### config.mk
export PLATFORM = asap7
export DESIGN_NAME = control_unit_mc
export DESIGN_NICKNAME = d
export VERILOG_FILES = /design/src/rtl/cu_pkg.sv /design/src/rtl/cu_timeout_ctr.sv /design/src/rtl/control_unit_mc.sv
export SDC_FILE = /design/constraint.sdc
export NUM_CORES = 1
export LEC_CHECK = 0
export BUFFER_PORTS_ARGS = -buffer_cell BUFx2_ASAP7_75t_R
export CORE_ASPECT_RATIO = 0.9
export CORE_MARGIN = 1.5
export CORE_UTILIZATION = 40
export CORNER = BC
export CTS_BUF_LIST = BUFx4_ASAP7_75t_R BUFx8_ASAP7_75t_R
export CTS_CLUSTER_SIZE = 16
export DETAILED_ROUTE_END_ITERATION = 12
export PLACE_DENSITY = 0.69
export SLEW_MARGIN = 15
export SYNTH_ARGS = -nofsm -noshare
export SYNTH_HDL_FRONTEND = slang
export SYNTH_SLANG_ARGS = --single-unit
### constraint.sdc
# times in ps, capacitances in fF
create_clock -name clk -period 450 [get_ports clk]
set_clock_uncertainty 5 [all_clocks]
set_input_delay 67.5 -clock clk [delete_from_list [all_inputs] [get_ports clk]]
set_output_delay 67.5 -clock clk [all_outputs]
set_load 2 [all_outputs]
### src/rtl/cu_pkg.sv
// rtl/cu_pkg.sv - shared encodings for the multi-cycle control unit
package cu_pkg;

    localparam int STATE_W = 5;

    localparam logic [4:0] S_IDLE    = 5'd0;
    localparam logic [4:0] S_F1      = 5'd1;
    localparam logic [4:0] S_F2      = 5'd2;
    localparam logic [4:0] S_F3      = 5'd3;
    localparam logic [4:0] S_E0_1    = 5'd4;
    localparam logic [4:0] S_E0_2    = 5'd5;   // add
    localparam logic [4:0] S_E1_2    = 5'd6;   // sub
    localparam logic [4:0] S_E2_2    = 5'd7;   // and
    localparam logic [4:0] S_E3_2    = 5'd8;   // or
    localparam logic [4:0] S_E0_3    = 5'd9;
    localparam logic [4:0] S_E4_1    = 5'd10;  // not
    localparam logic [4:0] S_E5_L    = 5'd11;  // shift left
    localparam logic [4:0] S_E5_R    = 5'd12;  // shift right
    localparam logic [4:0] S_E6_1    = 5'd13;
    localparam logic [4:0] S_E7_1    = 5'd14;
    localparam logic [4:0] S_E7_2    = 5'd15;
    localparam logic [4:0] S_E8_2    = 5'd16;
    localparam logic [4:0] S_E11_1   = 5'd17;
    localparam logic [4:0] S_E12_1   = 5'd18;
    localparam logic [4:0] S_E12_2   = 5'd19;
    localparam logic [4:0] S_E13_1   = 5'd20;
    localparam logic [4:0] S_E14_1   = 5'd21;
    localparam logic [4:0] S_WAIT    = 5'd22;
    localparam logic [4:0] S_E14_3   = 5'd23;
    localparam logic [4:0] S_E15_1   = 5'd24;
    localparam logic [4:0] S_E15_2   = 5'd25;
    localparam logic [4:0] S_HALT    = 5'd26;

    localparam logic [2:0] ALU_ADD    = 3'd0;
    localparam logic [2:0] ALU_AND    = 3'd1;
    localparam logic [2:0] ALU_INCY1  = 3'd2;
    localparam logic [2:0] ALU_NOT    = 3'd3;
    localparam logic [2:0] ALU_OR     = 3'd4;
    localparam logic [2:0] ALU_PASSY  = 3'd5;
    localparam logic [2:0] ALU_SUB    = 3'd6;
    localparam logic [2:0] ALU_ADDDEC = 3'd7;

    localparam int SEL_NONE = 0;
    localparam int SEL_PC   = 1;
    localparam int SEL_RD1  = 2;
    localparam int SEL_RD2  = 3;
    localparam int SEL_RS1  = 4;
    localparam int SEL_RS2  = 5;

    localparam int CTRL_W    = 20;
    localparam int C_GPR_IN  = 0;
    localparam int C_GPR_OUT = 1;
    localparam int C_IR_IN   = 2;
    localparam int C_IR_OUT  = 3;
    localparam int C_MAR_IN  = 4;
    localparam int C_MDR_IN  = 5;
    localparam int C_MDR_OUT = 6;
    localparam int C_RAM_RD  = 7;
    localparam int C_RAM_WR  = 8;
    localparam int C_UART_TX = 9;
    localparam int C_UART_OUT = 10;
    localparam int C_UART_RX = 11;
    localparam int C_Y_IN    = 12;
    localparam int C_Y_OUT   = 13;
    localparam int C_Y_OFF   = 14;
    localparam int C_Y_SHL   = 15;
    localparam int C_Y_SHR   = 16;
    localparam int C_Z_IN    = 17;
    localparam int C_Z_OUT   = 18;
    localparam int C_SPARE   = 19;

endpackage

### src/rtl/cu_timeout_ctr.sv
// rtl/cu_timeout_ctr.sv - load/enable counter with terminal count for UART waits
module cu_timeout_ctr #(
    parameter int LIMIT = 4095,
    parameter int W     = 12
) (
    input  logic clk,
    input  logic reset,
    input  logic load,
    input  logic en,
    output logic tc
);

    logic [W-1:0] count;

    // Clear on load, otherwise count enabled cycles
    always_ff @(posedge clk) begin
        if (!reset) begin
            count <= '0;
        end else if (load) begin
            count <= '0;
        end else if (en) begin
            count <= count + 1'b1;
        end
    end

    // tc marks the enabled cycle that completes LIMIT cycles; LIMIT of 0 never fires
    always_comb begin
        tc = 1'b0;
        if (LIMIT != 0 && en) begin
            tc = (({1'b0, count} + 1'b1) == (W+1)'(LIMIT));
        end
    end

endmodule

### src/rtl/control_unit_mc.sv
// rtl/control_unit_mc.sv - multi-cycle instruction sequencer with stalls, UART timeout and debug halt
module control_unit_mc
    import cu_pkg::*;
#(
    parameter int INSTR_W  = 16,
    parameter int RS2_LSB  = 0,
    parameter int SEL_W    = 3,
    parameter int UART_TMO = 4095,
    parameter int TMO_W    = 12
) (
    input  logic                clk,
    input  logic                reset,
    input  logic [1:0]          PSW_bits,
    input  logic [INSTR_W-1:0]  instruction,
    input  logic                mem_ready,
    input  logic                uart_done,
    input  logic                dbg_resume,
    input  logic                dbg_step,
    output logic [2:0]          ALU_control,
    output logic [SEL_W-1:0]    GPR_select,
    output logic [CTRL_W-1:0]   ctrl,
    output logic                halted,
    output logic                uart_timeout,
    output logic [STATE_W-1:0]  state_dbg
);

    logic [STATE_W-1:0] state, next_state, end_state;
    logic [3:0]         opcode;
    logic [SEL_W-1:0]   rs2;
    logic               halt_lock;
    logic               in_wait, tmo_hit;

    assign opcode    = instruction[INSTR_W-1 -: 4];
    assign rs2       = instruction[RS2_LSB +: SEL_W];
    assign end_state = dbg_step ? S_HALT : S_F1;
    assign in_wait   = (state == S_WAIT);
    assign halted    = (state == S_HALT);
    assign state_dbg = state;

    cu_timeout_ctr #(.LIMIT(UART_TMO), .W(TMO_W)) u_tmo (
        .clk   (clk),
        .reset (reset),
        .load  (!in_wait),
        .en    (in_wait),
        .tc    (tmo_hit)
    );

    // State register, halt-forever latch for instruction 0 and sticky UART abort flag
    always_ff @(posedge clk) begin
        if (!reset) begin
            state        <= S_IDLE;
            halt_lock    <= 1'b0;
            uart_timeout <= 1'b0;
        end else begin
            state <= next_state;
            if (state == S_F3 && instruction == '0) begin
                halt_lock <= 1'b1;
            end
            if (in_wait && !uart_done && tmo_hit) begin
                uart_timeout <= 1'b1;
            end else if (halted && dbg_resume && !halt_lock) begin
                uart_timeout <= 1'b0;
            end
        end
    end

    // Next-state: fetch, decode on opcode, memory stalls, UART wait and debug halt
    always_comb begin
        next_state = state;
        case (state)
            S_IDLE:  next_state = S_F1;
            S_F1:    if (mem_ready) next_state = S_F2;
            S_F2:    next_state = S_F3;
            S_F3: begin
                if (instruction == '0) begin
                    next_state = S_HALT;
                end else begin
                    case (opcode)
                        4'd0, 4'd1, 4'd2, 4'd3: next_state = S_E0_1;
                        4'd4:        next_state = S_E4_1;
                        4'd5:        next_state = (rs2 == '0) ? S_E5_L : S_E5_R;
                        4'd6:        next_state = S_E6_1;
                        4'd7, 4'd8:  next_state = S_E7_1;
                        4'd9:        next_state = PSW_bits[1] ? S_E11_1 : end_state;
                        4'd10:       next_state = PSW_bits[0] ? S_E11_1 : end_state;
                        4'd11:       next_state = S_E11_1;
                        4'd12:       next_state = S_E12_1;
                        4'd13:       next_state = S_E13_1;
                        4'd14:       next_state = S_E14_1;
                        default:     next_state = S_E15_1;
                    endcase
                end
            end
            S_E0_1: begin
                case (opcode)
                    4'd0:    next_state = S_E0_2;
                    4'd1:    next_state = S_E1_2;
                    4'd2:    next_state = S_E2_2;
                    default: next_state = S_E3_2;
                endcase
            end
            S_E0_2, S_E1_2, S_E2_2, S_E3_2, S_E4_1, S_E5_L, S_E5_R: next_state = S_E0_3;
            S_E0_3, S_E6_1, S_E7_2, S_E11_1: next_state = end_state;
            S_E7_1:  if (mem_ready) next_state = (opcode == 4'd7) ? S_E7_2 : S_E8_2;
            S_E8_2, S_E14_3: if (mem_ready) next_state = end_state;
            S_E12_1: next_state = S_E12_2;
            S_E12_2: next_state = S_E11_1;
            S_E13_1: next_state = S_E11_1;
            S_E14_1: next_state = S_WAIT;
            S_E15_1: if (mem_ready) next_state = S_E15_2;
            S_E15_2: next_state = S_WAIT;
            S_WAIT: begin
                if (uart_done) begin
                    next_state = (opcode == 4'd14) ? S_E14_3 : end_state;
                end else if (tmo_hit) begin
                    next_state = S_HALT;
                end
            end
            S_HALT:  if (dbg_resume && !halt_lock) next_state = S_F1;
            default: next_state = S_IDLE;
        endcase
    end

    // Moore output decode: strobes, ALU op and register select from state alone
    always_comb begin
        ctrl        = '0;
        ALU_control = ALU_ADD;
        GPR_select  = SEL_W'(SEL_NONE);
        case (state)
            S_F1: begin
                ctrl[C_GPR_OUT] = 1'b1; ctrl[C_Y_IN] = 1'b1; ctrl[C_Z_IN] = 1'b1;
                ctrl[C_MAR_IN]  = 1'b1; ctrl[C_RAM_RD] = 1'b1;
                ALU_control = ALU_INCY1;
                GPR_select  = SEL_W'(SEL_PC);
            end
            S_F2: begin
                ctrl[C_IR_IN] = 1'b1; ctrl[C_MDR_OUT] = 1'b1; ctrl[C_Y_OFF] = 1'b1;
            end
            S_F3, S_E11_1: begin
                ctrl[C_Z_OUT] = 1'b1; ctrl[C_GPR_IN] = 1'b1;
                ALU_control = ALU_ADDDEC;
                GPR_select  = SEL_W'(SEL_PC);
            end
            S_E0_1: begin
                ctrl[C_GPR_OUT] = 1'b1; ctrl[C_Y_IN] = 1'b1;
                GPR_select = SEL_W'(SEL_RS2);
            end
            S_E0_2, S_E1_2, S_E2_2, S_E3_2, S_E4_1, S_E5_L, S_E5_R: begin
                ctrl[C_GPR_OUT] = 1'b1; ctrl[C_Z_IN] = 1'b1;
                GPR_select = SEL_W'(SEL_RS1);
                case (state)
                    S_E1_2:  ALU_control = ALU_SUB;
                    S_E2_2:  ALU_control = ALU_AND;
                    S_E3_2:  ALU_control = ALU_OR;
                    S_E4_1:  ALU_control = ALU_NOT;
                    S_E5_L:  begin ALU_control = ALU_PASSY; ctrl[C_Y_SHL] = 1'b1; end
                    S_E5_R:  begin ALU_control = ALU_PASSY; ctrl[C_Y_SHR] = 1'b1; end
                    default: ALU_control = ALU_ADD;
                endcase
            end
            S_E0_3: begin
                ctrl[C_Z_OUT] = 1'b1; ctrl[C_GPR_IN] = 1'b1;
                GPR_select = SEL_W'(SEL_RD1);
            end
            S_E6_1: begin
                ctrl[C_IR_OUT] = 1'b1; ctrl[C_GPR_IN] = 1'b1;
                GPR_select = SEL_W'(SEL_RD1);
            end
            S_E7_1, S_E15_1: begin
                ctrl[C_GPR_OUT] = 1'b1; ctrl[C_MAR_IN] = 1'b1; ctrl[C_RAM_RD] = 1'b1;
                GPR_select = SEL_W'(SEL_RS1);
            end
            S_E7_2: begin
                ctrl[C_MDR_OUT] = 1'b1; ctrl[C_GPR_IN] = 1'b1;
                GPR_select = SEL_W'(SEL_RD1);
            end
            S_E8_2: begin
                ctrl[C_GPR_OUT] = 1'b1; ctrl[C_MDR_IN] = 1'b1; ctrl[C_RAM_WR] = 1'b1;
                GPR_select = SEL_W'(SEL_RD2);
            end
            S_E12_1: begin
                ctrl[C_GPR_OUT] = 1'b1; ctrl[C_Y_IN] = 1'b1;
                GPR_select = SEL_W'(SEL_PC);
            end
            S_E12_2: begin
                ctrl[C_Y_OUT] = 1'b1; ctrl[C_GPR_IN] = 1'b1;
                GPR_select = SEL_W'(SEL_RD1);
            end
            S_E13_1: begin
                ctrl[C_GPR_OUT] = 1'b1; ctrl[C_Y_IN] = 1'b1; ctrl[C_Z_IN] = 1'b1;
                ALU_control = ALU_PASSY;
                GPR_select  = SEL_W'(SEL_RS1);
            end
            S_E14_1: begin
                ctrl[C_UART_RX] = 1'b1; ctrl[C_GPR_OUT] = 1'b1; ctrl[C_MAR_IN] = 1'b1;
                GPR_select = SEL_W'(SEL_RS1);
            end
            S_E14_3: begin
                ctrl[C_UART_OUT] = 1'b1; ctrl[C_MDR_IN] = 1'b1; ctrl[C_RAM_WR] = 1'b1;
            end
            S_E15_2: begin
                ctrl[C_MDR_OUT] = 1'b1; ctrl[C_UART_TX] = 1'b1;
            end
            default: begin
                ctrl = '0;
            end
        endcase
    end

endmodule

; After elaboration in Yosys (flattened, before gate mapping)
; Index checks and enable logic that the tools add are counted.
[classes]
n_addsub = 2
n_eq_ne = 47
mux = 41
n_reduce_logical = 35
[ops]
columns = op, n
row1 = case mux 5 bit (15 select lines), 1
row2 = two-way mux 5 bit, 13
row3 = equality test 5 bit (second input constant), 11
row4 = case mux 5 bit (11 select lines), 1
row5 = equality test 5 x 4 -> 1 bit (second input constant), 8
row6 = case mux 3 bit (5 select lines), 2
row7 = equality test 4 bit (second input constant), 7
row8 = OR reduction 4 bit, 6
row9 = equality test 5 x 3 -> 1 bit (second input constant), 4
row10 = two-way mux 1 bit, 20
row11 = equality test 4 x 3 -> 1 bit (second input constant), 4
row12 = logical NOT 16 bit, 1
row13 = OR reduction 15 bit, 1
row14 = adder 12 x 1 -> 13 bit (second input constant), 1
row15 = equality test 13 x 12 -> 1 bit (second input constant), 1
row16 = adder 12 x 1 -> 12 bit (second input constant), 1
row17 = case mux 3 bit (4 select lines), 1
row18 = case mux 4 bit (3 select lines), 1
row19 = OR reduction 2 bit, 6
row20 = OR reduction 11 bit, 1
row21 = equality test 5 x 2 -> 1 bit (second input constant), 2
row22 = OR reduction 3 bit, 3
row23 = OR reduction 9 bit, 1
row24 = equality test 4 x 2 -> 1 bit (second input constant), 2
row25 = 17 further kinds, 26
[word_totals]
ff_bits = 19
in_bits = 24

; Logic depth before layout (Yosys ltp)
; Gate-level depths: netlist of the first run.
[logic_depth]
ltp_word = 6
ltp_mapped = 9

; Cells and area by module
; A second synthesis of the first run with hierarchy kept.
[unflattened]
hier_cells = 303
area_unflattened_um2 = 32.688
[by_module_without_submodules]
columns = mod, area_each_um2, n_inst, cells_per_inst
row1 = control_unit_mc, 24.392, 1, 245
row2 = cu_timeout_ctr, 8.296, 1, 58

; Worst setup path before layout of the first run
; Ideal clock, no wire load.
[synth_timing]
kind = register to register
startpoint = register u_tmo.count[0]
endpoint = register state[3] (netlist: state_dbg[3])
arrival_ps = 225.0
synth_period_minus_slack_ps = 245.2
t_required_ps = 429.8
stages_incl_launch_ff = 9
slack_ps = 204.8
path_cell_list = DFFHQNx1 -> OR4x1 -> OR3x1 -> XNOR2x1 -> OA21x2 -> AO221x1 -> BUFx6f -> NAND2x1 -> AND3x2
[synth_via]
elab_chain_len = 5
[synth_lines]
columns = item, line
row1 = "start, declared", cu_timeout_ctr.sv:13  ; logic [W-1:0] count;
row2 = "start signal, assigned", cu_timeout_ctr.sv:22  ; count <= count + 1'b1;
row3 = adder 12 x 1 -> 13 bit, cu_timeout_ctr.sv:30  ; tc = (({1'b0, count} + 1'b1) == (W+1)'(LIMIT));
row4 = equality test 13 x 12 -> 1 bit, cu_timeout_ctr.sv:30
row5 = two-way mux 1 bit, cu_timeout_ctr.sv:29  ; if (LIMIT != 0 && en) begin
row6 = inequality test 3 x 2 -> 1 bit (no source line), n/a
row7 = AND reduction 6 bit (no source line), n/a
row8 = "end signal, assigned", control_unit_mc.sv:55  ; state <= next_state;
row9 = "end, declared", control_unit_mc.sv:27  ; logic [STATE_W-1:0] state, next_state, end_state;
; Every way passes these cells.
; A chain may end at the register's enable or synchronous reset.

; Final worst setup path of the first run
[layout_timing]
startpoint = register state[2] (netlist: state_dbg[2])
endpoint = output port ctrl[4]
[layout_via]
elab_chain_len = 3
elab_cells_between_ends = 6
cone_classes = eq/ne (4) / mux (1) / reduce/logical (1)
[layout_lines]
columns = item, line
row1 = equality test 5 x 4 -> 1 bit (tied with other cells), control_unit_mc.sv:129  ; case (state)
row2 = OR reduction 4 bit (no source line) (*), n/a
row3 = two-way mux 1 bit (*), control_unit_mc.sv:129
row4 = "end, declared", control_unit_mc.sv:21  ; output logic [CTRL_W-1:0] ctrl,
; Every way passes the cells marked *; elsewhere a longest branch is shown, timed or not.

==> summary.txt, run 1 <==
Outcome
  – Outcome: finished, final reports clean

Logic synthesis
  – Adder-Cell Fraction of Synth Area: 0
  – Synth cell count leaders: AND3x1 (35), AO21x1 (26), AND2x2 (24), BUFx2 (24), INVx1 (20)
  – Largest family of logic cells by synthesized area: simple AND/OR/NAND/NOR gates
  – Mapped Cells: ~290
  – Post-synth ARST share: 0
  – Post-synthesis compound-gate area fraction: 0.293
  – Synth Flop Type: DFFHQNx1
  – Syn_area_per_cell: between 0.1 and 0.15 sq um
  – Mapped Area: 30.7 sq um
  – Seq cells post-synth: 19
  – Simple-gate share of the synthesized area: 0.383
  – Seq/Total Area, Yosys: 0.181
  – Xor/xnor cell area share of the yosys netlist: 0.0371
  – Post-synth top area cell: DFFHQNx1
  – Most frequent cell after synthesis: AND3x1
  – Cell variety after synth: 33
  – Synth top area share: 0.181
  – Synthesized Nets: around 310
  – Syn. warnings: 1
  – Area contributors post-synth: DFFHQNx1 (18%), AND3x1 (10%), AO21x1 (7.4%)

Clock network
  – Clk Latency, worst-skew pair: between 30 and 40 ps
  – CTS tree: built
  – H-tree levels: 1
  – TritonCTS Sinks: 19
  – Post-CTS Resized: 0
  – Num CTS Buffers: 3
  – Clk buf depth: 2
  – Hold buffers post-CTS: 0
  – Post-CTS setup buffers: 0
  – Clock Pin Slew Worst Setup and Hold Paths: 16 ps
  – Root buffer cell: BUFx4

Timing
  – Slew HR: 0.554
  – Max Transition Viols Final: 0
  – Min Tclk post-route: 352 ps
  – Period utilisation layout: 0.781
  – Unrepaired setup endpoints after global routing: false
  – Final Hold Slack: 42.7 ps
  – Final setup viols: 0
  – Worst slew pin tran: about 140 ps
  – Fmax: roughly 2800 MHz
  – Final TNS setup: 0 ps
  – Hold Vio Cnt, Final: 0

Layout
  – Nets: 349
  – Post-route cell area: around 35 sq um
  – Share of cells above drive strength 1: 0.417
  – Core Util, Final: 0.472
  – # diodes: 0
  – Synthesis-to-layout area growth: 14.3%

Pwr
  – Power Internal: 0.270 mW
  – Pwr Total: between 0.4 and 0.5 mW
  – Clk pwr share: 0.086
  – Max IR drop VDD: between 0.003 and 0.004 V
  – Switching share of power: 0.428
  – Power density cells: 13500 nW/um^2
  – Combinational power share: 0.730
  – Pleak: 23.9 nW
  – Sequential power share: 0.184
  – Psw: 0.203 mW

Global route
  – Largest net degree at the start of global routing: 29
  – Vias in the first global route: between 2000 and 2500
  – Overall global routing resource usage: 0.0616
  – Grt ovf: 0
  – First-pass GRT wire length: ~1200 um

Worst hold path
  – HP Class: reg -> reg
  – Worst hold path startpoint: u_tmo.count[6]

Floorplanning
  – Row count: 30
  – Die Height: 11.3 um
  – Die Width: 12.2 um
  – Placeable Area: about 74 sq um
  – Die Footprint: between 100 and 150 sq um
  – Initial Util: 0.413
  – Ports: 57

Setup path
  – Critical Path Source Type: register
  – CP Max Fanout: 26
  – Worst Path Class, Setup: reg -> out
  – CP Data Required Time: between 300 and 400 ps
  – RR Startpoint: state_dbg[0]
  – Critical Path Start: state_dbg[2]
  – CP endpoint kind: output pin
  – CP Data Arrival Time: 279 ps

Place
  – Area of placed instances: ~35 sq um
  – Final GP Congestion: 0.557
  – Port Buf Inserts: 55
  – HPWL Detailed: ~560 um

Routing
  – Initial DRC count: between 100 and 150
  – Drt pass-1 iters: 4
  – Drc violations: 0
  – Routed Antenna Nets: 0
  – Via count: 2733
  – WL final: slightly above 700 um
  – Drt wl/cell: roughly 1.9 um
  – Vias per cell: 7.12

Flow run
  – Number of max-cap violations: 0
-- cells by family after synthesis --
kind of cell	after synthesis
simple gates	129
compound gates	82
buf+inv	50
flops	19
xor+xnor	7
other cells	1
-- power groups by stage --
stage | combinational [mW] | clock, mW | sequential (mW)
detailed placement | 0.345 | 0 | 0.0893
finish | 0.345 | 0.0407 | 0.0870
global route | 0.362 | 0.0423 | 0.0874
floorplan | 0.300 | 0 | 0.0803
global placement | 0.345 | 0 | 0.0891
CTS | 0.346 | 0.0412 | 0.0869
-- cells in the final DEF, fill, tap and decap left out, types with 6 or more instances in the layout --
cell	netlist	routed
OR4x1	9	9
AO21x1	26	26
AND4x1	9	9
AO221x1	6	6
AND3x1	35	35
OR2x2	8	8
BUFx2	24	55
NOR2x1	8	8
DFFHQNx1	19	19
INVx1	20	20
AO32x1	10	10
AND2x2	24	24
OA21x2	19	19
NAND2x1	17	17
OR3x1	11	11
OA211x2	7	7
OAI21x1	6	6
OR5x1	6	6
-- critical path: stages, from the launching register on --
cell and delay (ps):
DFFHQNx1 94, NOR2x1 49, AO22x1 36, AO32x1 26, OR2x2 17, BUFx2 15
-- layer usage --
metal / track usage / vias to the layer above / share of wire / wire length, um
M1: - / 1115 / - / -
M2: 0.150 / 1389 / 0.40 / 290
M3: 0.109 / 205 / 0.43 / 316
M4: 0.0261 / 24 / 0.14 / 99
M5: 0.0152 / 0 / 0.029 / 21
M6: 0 / 0 / 0 / 0
M7: 0 / - / 0 / 0
-- path summary, 6_finish.rpt --
path	to	slack, ps	depth (start not counted)
max	ctrl[4]	98	5
min	u_tmo.count[6]	43	2
max reg2reg	state_dbg[3]	145	8
min reg2reg	u_tmo.count[6]	43	2
-- layout make-up --
class                   instances  area [sq um]
fillers                       441          39.3
well taps                      60          1.75
inverters                      22          1.01
flip-flops and latches         19          5.54
tie cells                       1        0.0437
clock buffers                   4         0.408
multi-input cells             218          21.9
repair buffers                 60          4.45
-- sequential cells by signal (all words and copies together), names as in the netlist --
register      count
u_tmo.count      12
state_dbg         5
uart_timeout      1
halt_lock         1
-- stage by stage --
stage	worst slack [ps]	instances
2_1_floorplan	205	288
5_1_grt	89.5	384
6_report	98.5	384
3_3_place_gp	146	380
4_1_cts	101	384
3_5_place_dp	142	380
Power figures use the tool's default switching activity.
==> run 2: changes to the inputs <==
- PLACE_DENSITY: 0.69 -> 0.71
- clock period: 450 -> 310 ps (I/O delays scaled with it)
==> run 2 against run 1 <==
Design area up 0.75%. Non-clock buffer count increased by 3. First-iteration DRC count is 2.7% higher. Sequential share of layout area fell by 0.12 points. Die area stayed put. Critical path depth grew 2. Flip-flop and latch count did not move. Clock power is 46% higher. Power up 47%. Combinational power up 48%. Largest power group unchanged. Routed wire length stayed put.
==> summary.txt, run 2 (synthesis gave the netlist of run 1 again) <==
Routing
  – Drt wl/cell: approximately 1.9 um
  – Top routing layer in use: M5
  – M2 wire length: ~280 um
  – Initial DRC count: about 120
  – Routed Antenna Nets: 0
  – WL M4: just over 100 um
  – Drt pass-1 iters: 4
  – WL final: around 730 um
  – M3 WL: approximately 320 um
  – Drc violations: 0
  – Vias per cell: a little over 7
  – Via count: 2809

Timing
  – Final TNS setup: 0 ps
  – Fmax: approximately 3400 MHz
  – Slew HR: 0.804
  – Min Tclk post-route: between 200 and 300 ps
  – Max Transition Viols Final: 0
  – Hold Vio Cnt, Final: 0
  – Worst slew pin tran: between 60 and 70 ps
  – Setup WS post-layout: about 16 ps
  – Final setup viols: 0
  – Unrepaired setup endpoints after global routing: false
  – Final Hold Slack: 21.6 ps
  – Period utilisation layout: 0.949

Global route
  – Largest net degree at the start of global routing: 28
  – First-pass GRT wire length: 1190 um
  – Grt ovf: 0
  – Overall global routing resource usage: 0.0631
  – Vias in the first global route: roughly 2500

Worst hold path
  – Worst hold path startpoint: reset
  – HP Class: in -> reg

Floorplanning
  – Die Footprint: approximately 140 sq um
  – Row count: 30
  – Die Width: around 12 um
  – Die Height: between 10 and 15 um
  – Ports: between 50 and 60
  – Initial Util: 0.413
  – Placeable Area: 74.4 sq um

Outcome
  – Outcome: finished, final reports clean

Layout
  – Non-filler cells, final: 387
  – # fillers: between 300 and 400
  – Commonest non-fill, non-tap cell in the layout: BUFx2
  – Most frequent cells in the layout: BUFx2 (55), AND3x1 (35), AO21x1 (26)
  – Nets: approximately 350
  – Largest register FFs: 12
  – Synthesis-to-layout area growth: 15.2%
  – # diodes: 0
  – Most flops, register: u_tmo.count
  – Register Area: roughly 5.5 sq um
  – Share of cells above drive strength 1: 0.422
  – Area of the multi-input gates: between 20 and 25 sq um

Pwr
  – Switching share of power: 0.428
  – Max IR drop VDD: around 0.0043 V
  – Psw: 0.297 mW
  – Clk pwr share: 0.086
  – Pleak: around 24 nW
  – Power density cells: 19600 nW/um^2
  – Sequential power share: 0.179
  – Power Internal: 0.396 mW
  – Combinational power share: 0.736

Clock network
  – Clk buf depth: 2
  – Num CTS Buffers: 3
  – Post-CTS setup buffers: 0
  – Root buffer cell: BUFx4
  – TritonCTS Sinks: 19
  – CTS tree: built
  – Hold buffers post-CTS: 0
  – H-tree levels: 1
  – Post-CTS Resized: 0
  – Clk Latency, worst-skew pair: 38 ps
  – Clock Pin Slew Worst Setup and Hold Paths: around 16 ps

Place
  – Final GP Congestion: 0.574
  – Placement Setup Slack: about 40 ps
  – HPWL Detailed: 569 um
  – Placed cells: ~380
  – Port Buf Inserts: 55

Setup path
  – CP Data Required Time: 259 ps
  – RR Startpoint: u_tmo.count[0]
  – Critical Path Start: state_dbg[2]
  – Worst Path Class, Setup: reg -> out
  – CP Max Fanout: 23
  – Critical Path Source Type: register
  – CP Data Arrival Time: around 240 ps
  – CP endpoint kind: output pin

Flow run
  – Number of max-cap violations: 0
run 2: final cells by class:
class                   instances  share of cell area
flip-flops and latches         19               0.157
inverters                      22              0.0285
well taps                      60              0.0495
repair buffers                 63               0.133
tie cells                       1             0.00124
clock buffers                   4              0.0116
multi-input cells             218               0.619
run 2: worst paths after layout:
kind	to	slack (ps)	cells past startpoint
setup reg to reg	state_dbg[3]	39	7
setup / recovery	ALU_control[0]	16	7
hold reg to reg	u_tmo.count[7]	43	2
hold / removal	u_tmo.count[1]	22	2
run 2: layer usage:
metal | track usage | vias to the layer above
M2 | 0.159 | 1413
M4 | 0.0210 | 29
M5 | 0.0125 | 0
M3 | 0.113 | 246
M6 | 0 | 0
M1 | - | 1121
M7 | 0 | -
run 2: per-stage QoR:
step	total power, mW	cell area, sq um	util
2_1_floorplan	0.551	30.7	-
3_3_place_gp	0.637	34.9	0.470
3_5_place_dp	0.636	34.9	0.470
4_1_cts	0.693	35.3	0.475
5_1_grt	0.718	35.3	0.475
6_report	0.693	35.3	0.475
run 2: worst max-delay path, cell delays in order, from the launching register on:
cell      delay [ps]
DFFHQNx1          48
BUFx3             32
INVx2             20
AND2x2            28
AO21x1            20
AO21x1            15
AO32x1            21
BUFx2             16
run 2: power by group through the flow:
stage	Sequential, mW	Clock, mW	Combinational [mW]
2_1_floorplan	0.117	0	0.435
3_3_place_gp	0.127	0	0.510
3_5_place_dp	0.127	0	0.509
4_1_cts	0.124	0.0596	0.510
5_1_grt	0.124	0.0619	0.532
6_report	0.124	0.0593	0.510
==> run 3: changes to the inputs <==
- CORE_ASPECT_RATIO: 0.9 -> 1.5
==> run 3 against run 2 <==
Core utilization is 0.28 points higher. Routed wire length is 3.7% higher. Critical path type unchanged. Die area is 0.72% higher. Power is 0.63% higher. Critical path depth stayed put. Register-to-register slack hardly changed. Final cell count is 4.7% higher. Worst setup slack worse by 3.9 ps. First-iteration DRC count is 22% lower. Highest routed layer unchanged. Clock-buffer cell count stayed put. Global-route usage is 0.11 points higher. Sequential share of layout area is 0.20 points lower.
==> summary.txt, run 3 (synthesis gave the netlist of run 1 again) <==
Clock network
  – Root buffer cell: BUFx4
  – TritonCTS Sinks: 19
  – Clk buf depth: 2
  – Clk Latency, worst-skew pair: roughly 38 ps
  – CTS tree: built
  – Clock Pin Slew Worst Setup and Hold Paths: ~16 ps
  – Post-CTS Resized: 0
  – H-tree levels: 1
  – Hold buffers post-CTS: 0
  – Post-CTS setup buffers: 0
  – Num CTS Buffers: 3

Place
  – Placement Setup Slack: slightly above 40 ps
  – HPWL Detailed: between 500 and 600 um
  – Final GP Congestion: 0.552
  – Placed cells: ~400
  – Port Buf Inserts: 55

Global route
  – Grt ovf: 0
  – Overall global routing resource usage: 0.0642
  – Vias in the first global route: 2594
  – First-pass GRT wire length: roughly 1200 um
  – Largest net degree at the start of global routing: 28

Routing
  – Initial DRC count: 90
  – Vias per cell: about 7.0
  – WL final: between 700 and 800 um
  – Drc violations: 0
  – Drt pass-1 iters: 4
  – Drt wl/cell: around 1.9 um
  – Routed Antenna Nets: 0
  – Via count: around 2800

Setup path
  – CP Data Required Time: about 260 ps
  – RR Startpoint: u_tmo.count[0]
  – CP Max Fanout: 18
  – Critical Path Source Type: register
  – CP endpoint kind: output pin
  – Worst Path Class, Setup: reg -> out
  – R2r endpoint: state_dbg[3]
  – Worst Reg-to-Reg Cells: 7
  – Slack of the worst reg-to-reg path: just under 40 ps
  – CP Data Arrival Time: roughly 250 ps

Timing
  – Fmax: about 3400 MHz
  – Setup WS post-layout: 11.9 ps
  – Worst slew pin tran: between 60 and 70 ps
  – Period utilisation layout: 0.962
  – Final TNS setup: 0 ps
  – Max Transition Viols Final: 0
  – Hold Vio Cnt, Final: 0
  – Final setup viols: 0
  – Min Tclk post-route: approximately 300 ps
  – Unrepaired setup endpoints after global routing: false
  – Slew HR: 0.798

Floorplanning
  – Row count: 39
  – Die Height: about 14 um
  – Die Footprint: around 140 sq um
  – Initial Util: 0.409
  – Ports: 57
  – Placeable Area: 75.1 sq um
  – Die Width: approximately 10 um

Pwr
  – Power density cells: between 15000 and 20000 nW/um^2
  – Max IR drop VDD: ~0.0038 V
  – Pleak: 24.2 nW

Outcome
  – Outcome: finished, final reports clean

Layout
  – Synthesis-to-layout area growth: 16.9%
  – Nets: about 350
  – Commonest non-fill, non-tap cell in the layout: BUFx2
  – Most flops, register: u_tmo.count
  – Largest register FFs: 12
  – # diodes: 0
  – Share of cells above drive strength 1: 0.425
  – Most frequent cells in the layout: BUFx2 (55), AND3x1 (35), AO21x1 (26)
  – Non-filler cells, final: ~410

Worst hold path
  – Worst hold path startpoint: reset
  – HP Class: in -> reg
  – Worst hold path cell count: 2
  – Hold Path End: u_tmo.count[0]

Flow run
  – Number of max-cap violations: 0
==> run 3: cell types whose count changed in the layout (fill, tap and decap cells not counted) <==
| cell | change |
|---|---|
| DFFHQNx1 | -1 |
| DFFHQNx2 | +1 |
==> run 3: layout make-up <==
class	count	area [sq um]
Fill cell	420	39.2
Multi-Input combinational cell	218	21.9
Sequential cell	19	5.55
Timing Repair Buffer	63	4.71
Tap cell	78	2.27
Inverter	22	1.01
Clock buffer	4	0.408
Tie cell	1	0.0437
==> run 3: worst max-delay path by stage <==
stage                   start        endpoint  slack [ps]  cells after the start
2_1_floorplan  u_tmo.count[0]    state_dbg[3]          65                      8
5_1_grt          state_dbg[2]  ALU_control[0]           6                      7
3_3_place_gp     state_dbg[2]    state_dbg[3]          44                      8
6_report         state_dbg[2]  ALU_control[0]          12                      7
4_1_cts          state_dbg[2]  ALU_control[0]           9                      7
3_5_place_dp     state_dbg[2]    state_dbg[3]          41                      8
==> run 3: through the flow <==
stage | utilization | hold WS, ps | total power, mW | instance area [sq um]
floorplan | - | 40.1 | 0.551 | 30.7
global placement | 0.472 | 40.9 | 0.637 | 35.4
detailed placement | 0.472 | 41.5 | 0.638 | 35.4
CTS | 0.478 | 22.3 | 0.695 | 35.9
global route | 0.478 | 22.5 | 0.721 | 35.9
finish | 0.478 | 22.3 | 0.698 | 35.9
==> run 3: where the power goes <==
| part | leakage, nW | internal [mW] | switching, mW |
|---|---|---|---|
| Sequential | 3.16 | 0.109 | 0.0145 |
| Combinational | 20.7 | 0.257 | 0.258 |
| Clock | 0.304 | 0.0309 | 0.0287 |
==> run 3: critical path, stage by stage (launching register included) <==
cell and delay [ps]:
DFFHQNx2 55, BUFx3 31, INVx2 18, AND2x2 28, AO21x1 20, AO21x1 15, AO32x1 21, BUFx2 16
==> run 3: routing by layer <==
| metal | GRT usage | up-vias | wire [um] |
|---|---|---|---|
| M7 | 0 | - | 0 |
| M6 | 0 | 0 | 0 |
| M5 | 0.0166 | 0 | 20 |
| M4 | 0.0152 | 32 | 75 |
| M3 | 0.137 | 205 | 391 |
| M2 | 0.139 | 1487 | 266 |
| M1 | - | 1122 | - |
